File: src/rtl/wr_full_ctrl.sv
// wr_full_ctrl: async-FIFO write-side gate with binary/Gray write pointer and registered full/almost_full/count/sticky overflow.
// Latency: write_en is combinational and flags update on the accepting edge; read release takes +2 edges with WR_FULL_CTRL_SYNC_EN.
// Backpressure: while full, wr_req is refused (write_en=0) and sets overflow.
module wr_full_ctrl #(
  parameter int ADDR_W    = 4,
  parameter int AF_THRESH = 2
) (
  input  logic              wr_clk,
  input  logic              wr_rst,
  input  logic              wr_req,
  input  logic [ADDR_W:0]   rd_ptr_gray,
  output logic              write_en,
  output logic [ADDR_W-1:0] wr_addr,
  output logic [ADDR_W:0]   wr_ptr_gray,
  output logic              full,
  output logic              almost_full,
  output logic [ADDR_W:0]   wr_count,
  output logic              overflow
);

  localparam int AF_LEVEL_I = (1 << ADDR_W) - AF_THRESH;
  localparam logic [ADDR_W:0] AF_LEVEL = AF_LEVEL_I[ADDR_W:0];

  logic [ADDR_W:0] wbin;
  logic [ADDR_W:0] wbin_next;
  logic [ADDR_W:0] wgray_next;
  logic [ADDR_W:0] rq;
  logic [ADDR_W:0] rbin;
  logic [ADDR_W:0] fill_next;

  function automatic logic [ADDR_W:0] gray2bin(input logic [ADDR_W:0] g);
    logic [ADDR_W:0] b;
    b[ADDR_W] = g[ADDR_W];
    for (int i = ADDR_W - 1; i >= 0; i--) begin
      b[i] = b[i+1] ^ g[i];
    end
    return b;
  endfunction

`ifdef WR_FULL_CTRL_SYNC_EN
  logic [ADDR_W:0] rq_sync1;
  logic [ADDR_W:0] rq_sync2;

  always_ff @(posedge wr_clk) begin
    if (wr_rst) begin
      rq_sync1 <= '0;
      rq_sync2 <= '0;
    end else begin
      rq_sync1 <= rd_ptr_gray;
      rq_sync2 <= rq_sync1;
    end
  end

  assign rq = rq_sync2;
`else
  assign rq = rd_ptr_gray;
`endif

  assign write_en   = wr_req & ~full & ~wr_rst;
  assign wbin_next  = wbin + {{ADDR_W{1'b0}}, write_en};
  assign wgray_next = wbin_next ^ (wbin_next >> 1);
  assign rbin       = gray2bin(rq);
  // A stale rq can only lag the true read pointer, so this over-reports fill.
  assign fill_next  = wbin_next - rbin;
  assign wr_addr    = wbin[ADDR_W-1:0];

  always_ff @(posedge wr_clk) begin
    if (wr_rst) begin
      wbin        <= '0;
      wr_ptr_gray <= '0;
      full        <= 1'b0;
      almost_full <= 1'b0;
      wr_count    <= '0;
      overflow    <= 1'b0;
    end else begin
      wbin        <= wbin_next;
      wr_ptr_gray <= wgray_next;
      // Full when the pointers differ only in the two MSBs of their Gray codes.
      full        <= (wgray_next == {~rq[ADDR_W:ADDR_W-1], rq[ADDR_W-2:0]});
      almost_full <= (fill_next >= AF_LEVEL);
      wr_count    <= fill_next;
      overflow    <= overflow | (wr_req & full);
    end
  end

endmodule
File: config.mk
export PLATFORM = asap7
export DESIGN_NAME = wr_full_ctrl
export DESIGN_NICKNAME = d
export VERILOG_FILES = /design/src/rtl/wr_full_ctrl.sv
export SDC_FILE = /design/constraint.sdc
export NUM_CORES = 1
export LEC_CHECK = 0
export BUFFER_PORTS_ARGS = -buffer_cell BUFx2_ASAP7_75t_R
export CAP_MARGIN = 20
export CORE_MARGIN = 3
export CORE_UTILIZATION = 58
export CORNER = BC
export DETAILED_ROUTE_END_ITERATION = 16
export PLACE_DENSITY = 0.94
export SYNTH_ARGS = -nofsm -noshare
export SYNTH_HDL_FRONTEND = slang
export SYNTH_SLANG_ARGS = --single-unit
File: constraint.sdc
# times in ps, capacitances in fF
create_clock -name wr_clk -period 455 [get_ports wr_clk]
set_input_delay 91 -clock wr_clk [delete_from_list [all_inputs] [get_ports wr_clk]]
set_output_delay 91 -clock wr_clk [all_outputs]
set_load 2 [all_outputs]
==> impl_results.rst, run 1 <==
.. list-table::
   :header-rows: 1

   * - Metric
     - Value
   * - Status
     - finished, final reports clean
   * - Number of max-capacitance violations reported
     - 0
   * - Area added between synthesis and finish
     - 21.51%
   * - Clock tree from TritonCTS
     - built
   * - Via count
     - 1020
   * - Dpl hpwl
     - 261.2 µm
   * - Overall track demand over capacity in global routing
     - 3.053%
   * - Final hold viol count
     - 0
   * - Max-slew violation count
     - 0
   * - Router iterations before antenna repair
     - 2
   * - Die Y-Extent
     - 11.11 µm
   * - Worst-Margin Slew
     - 54.37 ps
   * - Wire length of the first global-routing pass
     - between 400 and 500 µm
   * - CTS resizes
     - 0
   * - Int Pwr
     - 0.1171 mW
   * - Number of diodes added for antenna fixing
     - 0
   * - Type of origin of the critical path
     - primary input
   * - Largest area contributor in the netlist
     - DFFHQNx1_ASAP7_75t_R
   * - Worst VDD drop
     - 0.005133 V
   * - Cells traversed along the worst timing path
     - BUFx2, XOR2x1, XNOR2x1, XOR2x2, XNOR2x2, AND2x2, FAx1, INVx1, XNOR2x2, XNOR2x2, OR3x1, OAI22x1
   * - Largest net degree at the start of global routing
     - 16
   * - Critical Path Slowest Stage Cell
     - XOR2x2_ASAP7_75t_R
   * - Layout Cells excl Fill
     - around 180
   * - Number of buffers on the longest clock path
     - 2
   * - Worst setup skew after layout
     - ~2.7 ps
   * - Clock transition at the register clock pins on the worst setup and hold paths after CTS
     - around 23 ps
   * - Area contributors post-synth
     - DFFHQNx1_ASAP7_75t_R 33%, XNOR2x2_ASAP7_75t_R 16%, NOR2x1_ASAP7_75t_R 6.9%
   * - Post-route DRC violation count
     - 0
   * - Via count of the first global-routing pass
     - just under 1000
   * - Sequential power share
     - 40.6%
   * - Pleak
     - 11.71 nW
   * - Mean instance size in the synthesized netlist
     - between 0.1 and 0.15 µm²
   * - Start-to-end type of the worst setup path
     - in2reg
   * - Setup tns final
     - 0 ps
   * - Total congestion overflow after global routing
     - 0
   * - Final core utilization
     - 74.47%
   * - Mean number of vias per cell
     - 5.604
   * - Placement row count
     - 18
   * - Overall routed net length
     - 301 µm
   * - H-tree level count
     - 1
   * - Final setup violation count
     - 0
   * - Final Wtd Congestion
     - 0.4820
   * - Most frequent cell after synthesis
     - INVx1_ASAP7_75t_R
   * - Library cells used by synthesis
     - 28
   * - Rel. slew slack
     - approximately 83%
   * - Most numerous cell on the critical path
     - XNOR2x2_ASAP7_75t_R
   * - Final Total Pwr
     - between 0.15 and 0.2 mW
   * - PortBufs
     - 25
   * - Relative contribution of combinational cells to total power
     - 33.9%
   * - Initial standard-cell utilization of the core
     - 61.29%
   * - Commonest register cell after synthesis
     - DFFHQNx1_ASAP7_75t_R
   * - Synthesized flop and latch total
     - 17
   * - Instance count of the mapped netlist
     - 118
   * - Number of hold buffers added after cts
     - 0
   * - Total nets after synthesis
     - 127
   * - Shortest clock period the worst path allows after layout
     - 339.4 ps
   * - Data required time of the critical path
     - 476 ps
   * - Crit. End Element
     - register
   * - CP Data Arrival Time
     - 360 ps
   * - Sequential fraction of the synthesis area
     - 32.79%
   * - Die X-Extent
     - around 11 µm
   * - Number of nets in the layout
     - 156
   * - Critical path peak fanout
     - 6
   * - Area of the mapped netlist
     - between 15 and 20 µm²
   * - Worst min path class
     - reg2reg
   * - Number of buffers created by CTS
     - 3
   * - Routed wire length per instance
     - 1.654 µm
   * - Final critical-path share of the clock period
     - 74.59%
   * - Number of top-level pins
     - 26
   * - Proportion of layout cells with a drive suffix above 1
     - 45.89%
   * - Final antenna-violating net count
     - 0
   * - Leading cell types by count after synthesis
     - 23 x INVx1_ASAP7_75t_R, 17 x DFFHQNx1_ASAP7_75t_R, 15 x XNOR2x2_ASAP7_75t_R
   * - Switching share of power
     - 28.51%
   * - Number of buffers and inverters on the critical path
     - 2
   * - Switching pwr
     - 0.04669 mW
   * - DRT iter0 DRCs
     - 22
   * - Root buffer cell
     - BUFx2_ASAP7_75t_R
   * - Highest cell delay on the worst timing path
     - 36 ps
   * - Clock latency of the later-clocked register in the worst-skew pair
     - 33 ps
   * - Count of synthesis-stage warnings from yosys
     - 1
   * - CTS sink cnt
     - 17
   * - Max Clk Rate
     - 2947 MHz
   * - Kind of cell adding the most delay to the critical path
     - XOR/XNOR gates
   * - Share of total power in the clock network
     - 25.5%
   * - Number of cells after detailed placement
     - around 180
   * - Die footprint
     - 123.3 µm²
   * - Core footprint
     - 24.67 µm²
   * - Post-synth ARST share
     - 0%
   * - Top-area cell type share of the netlist area
     - between 30 and 40%
   * - RSZ-0062 raised after global routing
     - no
   * - Number of buffers added for setup after CTS
     - 0
   * - Total power per unit cell area
     - 8915 nW/µm²
==> cells by family (layout without fill, tap and decap cells) <==
kind of cell	Yosys count	count (layout)	share of synthesized area, %
simple gates	37	37	23.24
buf+inv	26	54	8.004
xor+xnor	21	21	22.66
flops	17	17	32.79
compound gates	16	16	11.96
fa+ha+maj	1	1	1.350
==> state kept, by name, indices dropped and copies added, names as in the netlist <==
signal,cells
almost_full,1
full,1
overflow,1
wbin,5
wr_count,5
wr_ptr_gray,4
==> final timing paths <==
check	startpoint	end	slack [ps]	cells after the start
worst max-delay path	rd_ptr_gray[3]	almost_full	116	12
worst min-delay path	overflow	overflow	56	3
worst max register to register	full	almost_full	177	11
worst min register to register	overflow	overflow	56	3
==> stage by stage <==
step / setup WS (ps) / instance area [µm²] / hold WS, ps
2_1_floorplan: 115.3 / 15.12 / 57.71
6_report: 115.6 / 18.37 / 56.15
3_5_place_dp: 83.94 / 17.92 / 55.71
3_3_place_gp: 88.67 / 17.92 / 54.88
4_1_cts: 118.0 / 18.37 / 56.23
5_1_grt: 108.4 / 18.37 / 59.14
==> routing by layer <==
metal  wire, µm  up-vias  track usage, %
M7            0        -               0
M6            0        0               0
M5           29        0           2.490
M4           28       19           1.365
M3          147       45           5.874
M2           95      535           5.297
M1            -      421               -
==> cell type report <==
class,instances,area (µm²)
tap,36,1.050
timing repair buffer,25,1.823
multi-input combinational,75,8.952
inverter,25,1.137
sequential,17,4.957
fill,135,6.299
clock buffer,4,0.4520
==> worst min-delay path, cell delays in order, from the launching register on <==
cell	delay (ps)
DFFHQNx1_ASAP7_75t_R	37
INVx1_ASAP7_75t_R	8
AO21x1_ASAP7_75t_R	12
AND2x2_ASAP7_75t_R	13
==> cells in the final DEF (no fill, tap or decap), types with 3 or more instances in the layout <==
cell	instances
AND2x2_ASAP7_75t_R	7
AO21x1_ASAP7_75t_R	3
BUFx2_ASAP7_75t_R	28
DFFHQNx1_ASAP7_75t_R	17
INVx1_ASAP7_75t_R	23
NOR2x1_ASAP7_75t_R	12
OA211x2_ASAP7_75t_R	3
OA21x2_ASAP7_75t_R	4
OR2x2_ASAP7_75t_R	3
OR3x1_ASAP7_75t_R	7
XNOR2x1_ASAP7_75t_R	3
XNOR2x2_ASAP7_75t_R	15
==> power by group through the flow <==
stage	sequential, mW	clock, mW	combinational (mW)
final	0.0664	0.0418	0.0556
after global routing	0.0667	0.0438	0.0582
after CTS	0.0665	0.0421	0.0562
after detailed placement	0.0688	0	0.0562
after global placement	0.0687	0	0.0553
after floorplan	0.0686	0	0.0444
Power figures use the tool's default switching activity.
==> run 2, diff against run 1 <==
--- a/config.mk
+++ b/config.mk
@@ -8,10 +8,10 @@
 export BUFFER_PORTS_ARGS = -buffer_cell BUFx2_ASAP7_75t_R
 export CAP_MARGIN = 20
 export CORE_MARGIN = 3
-export CORE_UTILIZATION = 58
+export CORE_UTILIZATION = 54
 export CORNER = BC
 export DETAILED_ROUTE_END_ITERATION = 16
-export PLACE_DENSITY = 0.94
+export PLACE_DENSITY = 0.89
 export SYNTH_ARGS = -nofsm -noshare
 export SYNTH_HDL_FRONTEND = slang
 export SYNTH_SLANG_ARGS = --single-unit
==> constraint.sdc (replaced) <==
# times in ps, capacitances in fF
create_clock -name wr_clk -period 355 [get_ports wr_clk]
set_input_delay 71 -clock wr_clk [delete_from_list [all_inputs] [get_ports wr_clk]]
set_output_delay 71 -clock wr_clk [all_outputs]
set_load 2 [all_outputs]
==> impl_results.rst, run 2 (same netlist as run 1, synthesis figures left out) <==
.. list-table::
   :header-rows: 1

   * - Metric
     - Value
   * - Share of total power in the clock network
     - 25.7% (was 25.5%)
   * - Final core utilization
     - 73.20% (was 74.47%)
   * - H-tree level count
     - 1 (unchanged)
   * - Number of buffers created by CTS
     - 3 (unchanged)
   * - Clock transition at the register clock pins on the worst setup and hold paths after CTS
     - 24 ps (was 23 ps)
   * - PortBufs
     - 25 (unchanged)
   * - Worst min path class
     - reg2reg (unchanged)
   * - DRT iter0 DRCs
     - 29 (was 22)
   * - Sequential power share
     - 40.1% (was 40.6%)
   * - Max-slew violation count
     - 0 (unchanged)
   * - Via count
     - 1039 (was 1020)
   * - Final critical-path share of the clock period
     - 87.87%
   * - Final Total Pwr
     - 0.2122 mW (was 0.1638 mW)
   * - Pleak
     - 11.90 nW (was 11.71 nW)
   * - RSZ-0062 raised after global routing
     - no (unchanged)
   * - Final setup violation count
     - 0 (unchanged)
   * - Mean number of vias per cell
     - 5.616 (was 5.604)
   * - Number of hold buffers added after cts
     - 0 (unchanged)
   * - Cells traversed along the worst timing path
     - BUFx2, XOR2x1, XNOR2x1, XOR2x2, XNOR2x2, AND2x2, FAx1, INVx1, AO32x1, OA211x2, XNOR2x1, OAI22x1 (was BUFx2, XOR2x1, XNOR2x1, XOR2x2, XNOR2x2, AND2x2, FAx1, INVx1, XNOR2x2, XNOR2x2, OR3x1, OAI22x1)
   * - Critical path peak fanout
     - 5 (was 6)
   * - Rel. slew slack
     - 86.54% (was 83.01%)
   * - Die X-Extent
     - 11.29 µm (was 11.11 µm)
   * - Setup ws final
     - 43.07 ps (was 115.6 ps)
   * - Total congestion overflow after global routing
     - 0 (unchanged)
   * - CTS sink cnt
     - 17 (unchanged)
   * - Routed wire length per instance
     - 1.638 µm (was 1.654 µm)
   * - Via count of the first global-routing pass
     - 945 (was 971)
   * - Initial standard-cell utilization of the core
     - 59.39% (was 61.29%)
   * - Number of nets in the layout
     - 159 (was 156)
   * - Critical Path Slowest Stage Cell
     - XOR2x2_ASAP7_75t_R (unchanged)
   * - Worst setup skew after layout
     - 2.912 ps (was 2.684 ps)
   * - Clock latency of the later-clocked register in the worst-skew pair
     - 33 ps (about the same)
   * - Worst VDD drop
     - 0.008105 V (was 0.005133 V)
   * - Wire length of the first global-routing pass
     - 463 µm (was 466 µm)
   * - Largest net degree at the start of global routing
     - 15 (was 16)
   * - Die footprint
     - 127.5 µm² (was 123.3 µm²)
   * - Worst Reg2Reg Path Length in Cells
     - 11 (unchanged)
   * - Number of buffers on the longest clock path
     - 2 (unchanged)
   * - Top library cells by usage in the layout, fill and taps aside
     - 28 x BUFx2_ASAP7_75t_R, 23 x INVx1_ASAP7_75t_R, 17 x DFFHQNx1_ASAP7_75t_R (unchanged)
   * - Commonest non-fill, non-tap cell in the layout
     - BUFx2_ASAP7_75t_R (unchanged)
   * - Post-route DRC violation count
     - 0 (unchanged)
   * - Clock tree from TritonCTS
     - built (unchanged)
   * - CP Data Arrival Time
     - 335 ps (was 360 ps)
   * - Final antenna-violating net count
     - 0 (unchanged)
   * - Highest cell delay on the worst timing path
     - 36 ps (about the same)
   * - CTS resizes
     - 0 (unchanged)
   * - Placed inst area
     - 18.18 µm² (was 17.92 µm²)
   * - Launching instance or port of the critical path
     - rd_ptr_gray[4] (was rd_ptr_gray[3])
   * - Number of cells after detailed placement
     - 181 (was 178)
   * - Data required time of the critical path
     - 378 ps (was 476 ps)
   * - Dpl hpwl
     - 264.9 µm (was 261.2 µm)
   * - Shortest clock period the worst path allows after layout
     - about 310 ps
   * - Hold Slack
     - 56.28 ps (was 56.15 ps)
   * - Fill count
     - 133 (was 135)
   * - Final Wtd Congestion
     - 0.4719 (was 0.4820)
   * - Number of buffers added for setup after CTS
     - 0 (unchanged)
   * - Start-to-end type of the worst setup path
     - in2reg (unchanged)
   * - Area taken by flip-flops and latches
     - 4.957 µm² (unchanged)
   * - Switching share of power
     - 28.85% (was 28.51%)
   * - Area occupied by multi-input gates
     - 8.952 µm² (unchanged)
   * - Final hold viol count
     - 0 (unchanged)
   * - Crit. End Element
     - register (unchanged)
   * - Startpoint of the worst hold path
     - overflow (unchanged)
   * - Switching pwr
     - 0.06121 mW (was 0.04669 mW)
   * - Cells on Worst Hold Path
     - 3 (unchanged)
   * - Max Clk Rate
     - 3206 MHz
   * - Number of top-level pins
     - 26 (unchanged)
   * - Placement row count
     - 18 (unchanged)
   * - Number of diodes added for antenna fixing
     - 0 (unchanged)
   * - Number of max-capacitance violations reported
     - 0 (unchanged)
   * - Overall track demand over capacity in global routing
     - 2.950% (was 3.053%)
   * - Core footprint
     - 25.46 µm² (was 24.67 µm²)
   * - Reg-to-reg startpoint
     - full (unchanged)
   * - Int Pwr
     - 0.1509 mW (was 0.1171 mW)
   * - Relative contribution of combinational cells to total power
     - 34.2% (was 33.9%)
   * - Setup tns final
     - 0 ps (unchanged)
   * - Worst-Margin Slew
     - 43.09 ps (was 54.37 ps)
   * - Status
     - finished, final reports clean (unchanged)
   * - Layout Cells excl Fill
     - 185 (was 182)
   * - Root buffer cell
     - BUFx2_ASAP7_75t_R (unchanged)
   * - Top Registers
     - wbin: 5 flops, wr_count: 5 flops, wr_ptr_gray: 4 flops (unchanged)
   * - Fin area
     - 18.63 µm² (was 18.37 µm²)
   * - Total power per unit cell area
     - 11390 nW/µm² (was 8915 nW/µm²)
   * - Router iterations before antenna repair
     - 2 (unchanged)
   * - Proportion of layout cells with a drive suffix above 1
     - 46.98% (was 45.89%)
   * - Type of origin of the critical path
     - primary input (unchanged)
   * - Overall routed net length
     - 303 µm (was 301 µm)
   * - Die Y-Extent
     - 11.29 µm (was 11.11 µm)
   * - Most numerous cell on the critical path
     - XNOR2x1_ASAP7_75t_R (was XNOR2x2_ASAP7_75t_R)
   * - Placement Setup Slack
     - 9.737 ps (was 83.94 ps)
   * - Area added between synthesis and finish
     - 23.24% (was 21.51%)
[run 2: final timing paths]
kind | to | slack, ps
setup / recovery | almost_full | 43
hold / removal | overflow | 56
setup reg to reg | almost_full | 76
hold reg to reg | overflow | 56
[run 2: per-layer routing]
metal	track usage, %	wire (µm)	up-vias
M7	0	0	-
M6	0	0	0
M5	1.223	14	0
M4	1.692	38	15
M3	6.397	158	60
M2	4.977	92	538
M1	-	-	426
[run 2: worst max-delay path: cells and delay by family]
kind / cells / cell delay (ps)
AOI/OAI and AO/OA: 3 / 64
xor gates and xnor gates: 5 / 134
adders and majority gates: 1 / 16
buffers and inverters: 2 / 30
and+or+nand+nor: 1 / 17
[run 2: power by group through the flow]
stage | sequential, mW | combinational [mW] | clock (mW)
after CTS | 0.0852 | 0.0735 | 0.0544
after floorplan | 0.0879 | 0.0569 | 0
after detailed placement | 0.0882 | 0.0732 | 0
after global placement | 0.0881 | 0.0721 | 0
final | 0.0852 | 0.0725 | 0.0545
after global routing | 0.0854 | 0.0757 | 0.0573
[run 2: layout make-up]
cell class | instances | area share, %
Multi-Input combinational cell | 75 | 48.04
Tap cell | 36 | 5.634
Clock buffer | 4 | 2.426
Inverter | 25 | 6.103
Timing Repair Buffer | 28 | 11.19
Sequential cell | 17 | 26.60
==> run 3, diff against run 2 <==
--- a/config.mk
+++ b/config.mk
@@ -8,10 +8,10 @@
 export BUFFER_PORTS_ARGS = -buffer_cell BUFx2_ASAP7_75t_R
 export CAP_MARGIN = 20
 export CORE_MARGIN = 3
-export CORE_UTILIZATION = 54
+export CORE_UTILIZATION = 49
 export CORNER = BC
 export DETAILED_ROUTE_END_ITERATION = 16
-export PLACE_DENSITY = 0.89
+export PLACE_DENSITY = 0.86
 export SYNTH_ARGS = -nofsm -noshare
 export SYNTH_HDL_FRONTEND = slang
 export SYNTH_SLANG_ARGS = --single-unit
==> constraint.sdc (replaced) <==
# times in ps, capacitances in fF
create_clock -name wr_clk -period 286 [get_ports wr_clk]
set_input_delay 57.2 -clock wr_clk [delete_from_list [all_inputs] [get_ports wr_clk]]
set_output_delay 57.2 -clock wr_clk [all_outputs]
set_load 2 [all_outputs]
==> impl_results.rst, run 3 (same netlist as run 1, synthesis figures left out) <==
.. list-table::
   :header-rows: 1

   * - Metric
     - Value
   * - Final critical-path share of the clock period
     - 96.47%
   * - Shortest clock period the worst path allows after layout
     - 275.9 ps
   * - Start-to-end type of the worst setup path
     - in2reg (unchanged)
   * - Total congestion overflow after global routing
     - 0 (unchanged)
   * - Die X-Extent
     - 11.55 µm (was 11.29 µm)
   * - Final core utilization
     - 69.45% (was 73.20%)
   * - Pleak
     - 12.67 nW (was 11.90 nW)
   * - CP Data Arrival Time
     - 298 ps (was 335 ps)
   * - Via count of the first global-routing pass
     - 1094 (was 945)
   * - Final antenna-violating net count
     - 0 (unchanged)
   * - Setup ws final
     - 10.10 ps (was 43.07 ps)
   * - Root buffer cell
     - BUFx2_ASAP7_75t_R (unchanged)
   * - Total power per unit cell area
     - 14150 nW/µm² (was 11390 nW/µm²)
   * - Via count
     - 1095 (was 1039)
   * - Number of nets in the layout
     - 169 (was 159)
   * - Max-slew violation count
     - 0 (unchanged)
   * - Final hold viol count
     - 0 (unchanged)
   * - Initial standard-cell utilization of the core
     - 53.51% (was 59.39%)
   * - Worst min path class
     - in2reg (was reg2reg)
   * - Overall track demand over capacity in global routing
     - 2.992% (was 2.950%)
   * - Core footprint
     - 28.26 µm² (was 25.46 µm²)
   * - Commonest non-fill, non-tap cell in the layout
     - BUFx2_ASAP7_75t_R (unchanged)
   * - Final Wtd Congestion
     - 0.4723 (was 0.4719)
   * - Wire length of the first global-routing pass
     - 514 µm (was 463 µm)
   * - Number of diodes added for antenna fixing
     - 0 (unchanged)
   * - Largest net degree at the start of global routing
     - 15 (unchanged)
   * - Hold Slack
     - 55.17 ps (was 56.28 ps)
   * - Launching instance or port of the critical path
     - rd_ptr_gray[3] (was rd_ptr_gray[4])
   * - Post-route DRC violation count
     - 0 (unchanged)
   * - CTS sink cnt
     - 17 (unchanged)
   * - Number of top-level pins
     - 26 (unchanged)
   * - CTS resizes
     - 0 (unchanged)
   * - Type of origin of the critical path
     - primary input (unchanged)
   * - Worst setup endpoint
     - almost_full (unchanged)
   * - Number of buffers added for setup after CTS
     - 0 (unchanged)
   * - Overall routed net length
     - 330 µm (was 303 µm)
   * - Worst setup skew after layout
     - 2.780 ps (was 2.912 ps)
   * - Mean number of vias per cell
     - 5.558 (was 5.616)
   * - Rel. slew slack
     - 86.98% (was 86.54%)
   * - PortBufs
     - 25 (unchanged)
   * - Proportion of layout cells with a drive suffix above 1
     - 50.31% (was 46.98%)
   * - Top library cells by usage in the layout, fill and taps aside
     - 28 x BUFx2_ASAP7_75t_R, 23 x INVx1_ASAP7_75t_R, 17 x DFFHQNx1_ASAP7_75t_R (unchanged)
   * - Routed wire length per instance
     - 1.675 µm (was 1.638 µm)
   * - H-tree level count
     - 1 (unchanged)
   * - Dpl hpwl
     - 285.7 µm (was 264.9 µm)
   * - Crit. End Element
     - register (unchanged)
   * - Worst r2r dst
     - almost_full (unchanged)
   * - Top Registers
     - wbin: 5 flops, wr_count: 5 flops, wr_ptr_gray: 4 flops (unchanged)
   * - Critical path peak fanout
     - 4 (was 5)
   * - Worst Reg2Reg Path Length in Cells
     - 11 (unchanged)
   * - Clock tree from TritonCTS
     - built (unchanged)
   * - Final setup violation count
     - 0 (unchanged)
   * - Worst-Margin Slew
     - 41.65 ps (was 43.09 ps)
   * - Router iterations before antenna repair
     - 2 (unchanged)
   * - Number of buffers created by CTS
     - 3 (unchanged)
   * - Reg-to-reg startpoint
     - full (unchanged)
   * - Placement Setup Slack
     - -24.00 ps (was 9.737 ps)
   * - Status
     - finished, final reports clean (unchanged)
   * - Die Y-Extent
     - 11.55 µm (was 11.29 µm)
   * - Area added between synthesis and finish
     - 29.80% (was 23.24%)
   * - Max Clk Rate
     - 3624 MHz
   * - Number of max-capacitance violations reported
     - 0 (unchanged)
   * - Setup slack of the most critical reg-to-reg path
     - 17 ps (was 76 ps)
   * - Clock transition at the register clock pins on the worst setup and hold paths after CTS
     - 22 ps (was 24 ps)
   * - RSZ-0062 raised after global routing
     - no (unchanged)
   * - Die footprint
     - 133.5 µm² (was 127.5 µm²)
   * - Placement row count
     - 19 (was 18)
   * - Layout Cells excl Fill
     - 197 (was 185)
   * - Data required time of the critical path
     - 308 ps (was 378 ps)
   * - Number of cells after detailed placement
     - 193 (was 181)
   * - Number of hold buffers added after cts
     - 0 (unchanged)
   * - Worst VDD drop
     - 0.006506 V (was 0.008105 V)
   * - Number of buffers on the longest clock path
     - 2 (unchanged)
   * - Clock latency of the later-clocked register in the worst-skew pair
     - 34 ps (was 33 ps)
   * - DRT iter0 DRCs
     - 2 (was 29)
[run 3: cell types whose count changed in the layout (fill, tap and decap cells not counted), sizes merged]
cell | before | now
BUF | 32 | 42
[run 3: cell type report]
| type | count | area [µm²] |
|---|---|---|
| multi-input combinational | 75 | 9.010 |
| fill | 149 | 8.631 |
| sequential | 17 | 4.957 |
| timing repair buffer | 38 | 2.960 |
| inverter | 25 | 1.137 |
| tap | 38 | 1.108 |
| clock buffer | 4 | 0.4520 |
[run 3: where the power goes]
group,total [mW],internal (mW),switching (mW)
clock network,0.0678,0.0378,0.0300
registers,0.106,0.103,0.00323
logic,0.104,0.0579,0.0462
[run 3: critical path, cell delays in order]
cell,delay [ps]
BUFx2_ASAP7_75t_R,14
XOR2x1_ASAP7_75t_R,21
XNOR2x1_ASAP7_75t_R,19
XOR2x2_ASAP7_75t_R,27
XNOR2x2_ASAP7_75t_R,27
AND2x4_ASAP7_75t_R,15
FAx1_ASAP7_75t_R,14
INVx1_ASAP7_75t_R,17
AO32x1_ASAP7_75t_R,26
OA211x2_ASAP7_75t_R,28
XNOR2x1_ASAP7_75t_R,20
OAI22x1_ASAP7_75t_R,11
[run 3: stage by stage]
step	TNS [ps]	power (mW)	area, µm²
2_1_floorplan	-32.05	0.1812	15.18
4_1_cts	0	0.2787	19.62
5_1_grt	0	0.2843	19.62
3_5_place_dp	-56.58	0.2142	19.17
6_report	0	0.2777	19.62
3_3_place_gp	-41.43	0.2124	19.17
[run 3: how the worst min path moves through the flow]
stage | depth (start not counted) | startpoint | slack [ps] | end
floorplan | 1 | wr_rst | 54 | wr_count[4]
global placement | 3 | overflow | 55 | overflow
detailed placement | 3 | overflow | 56 | overflow
CTS | 3 | wr_rst | 55 | almost_full
global route | 3 | wr_rst | 55 | almost_full
finish | 3 | wr_rst | 55 | almost_full
[run 3: routing by layer]
layer	wire (µm)	vias to the layer above	global-route usage (%)
M5	20	0	1.453
M7	0	-	0
M1	-	449	-
M6	0	0	0
M3	175	55	6.485
M2	103	573	5.093
M4	31	18	1.500
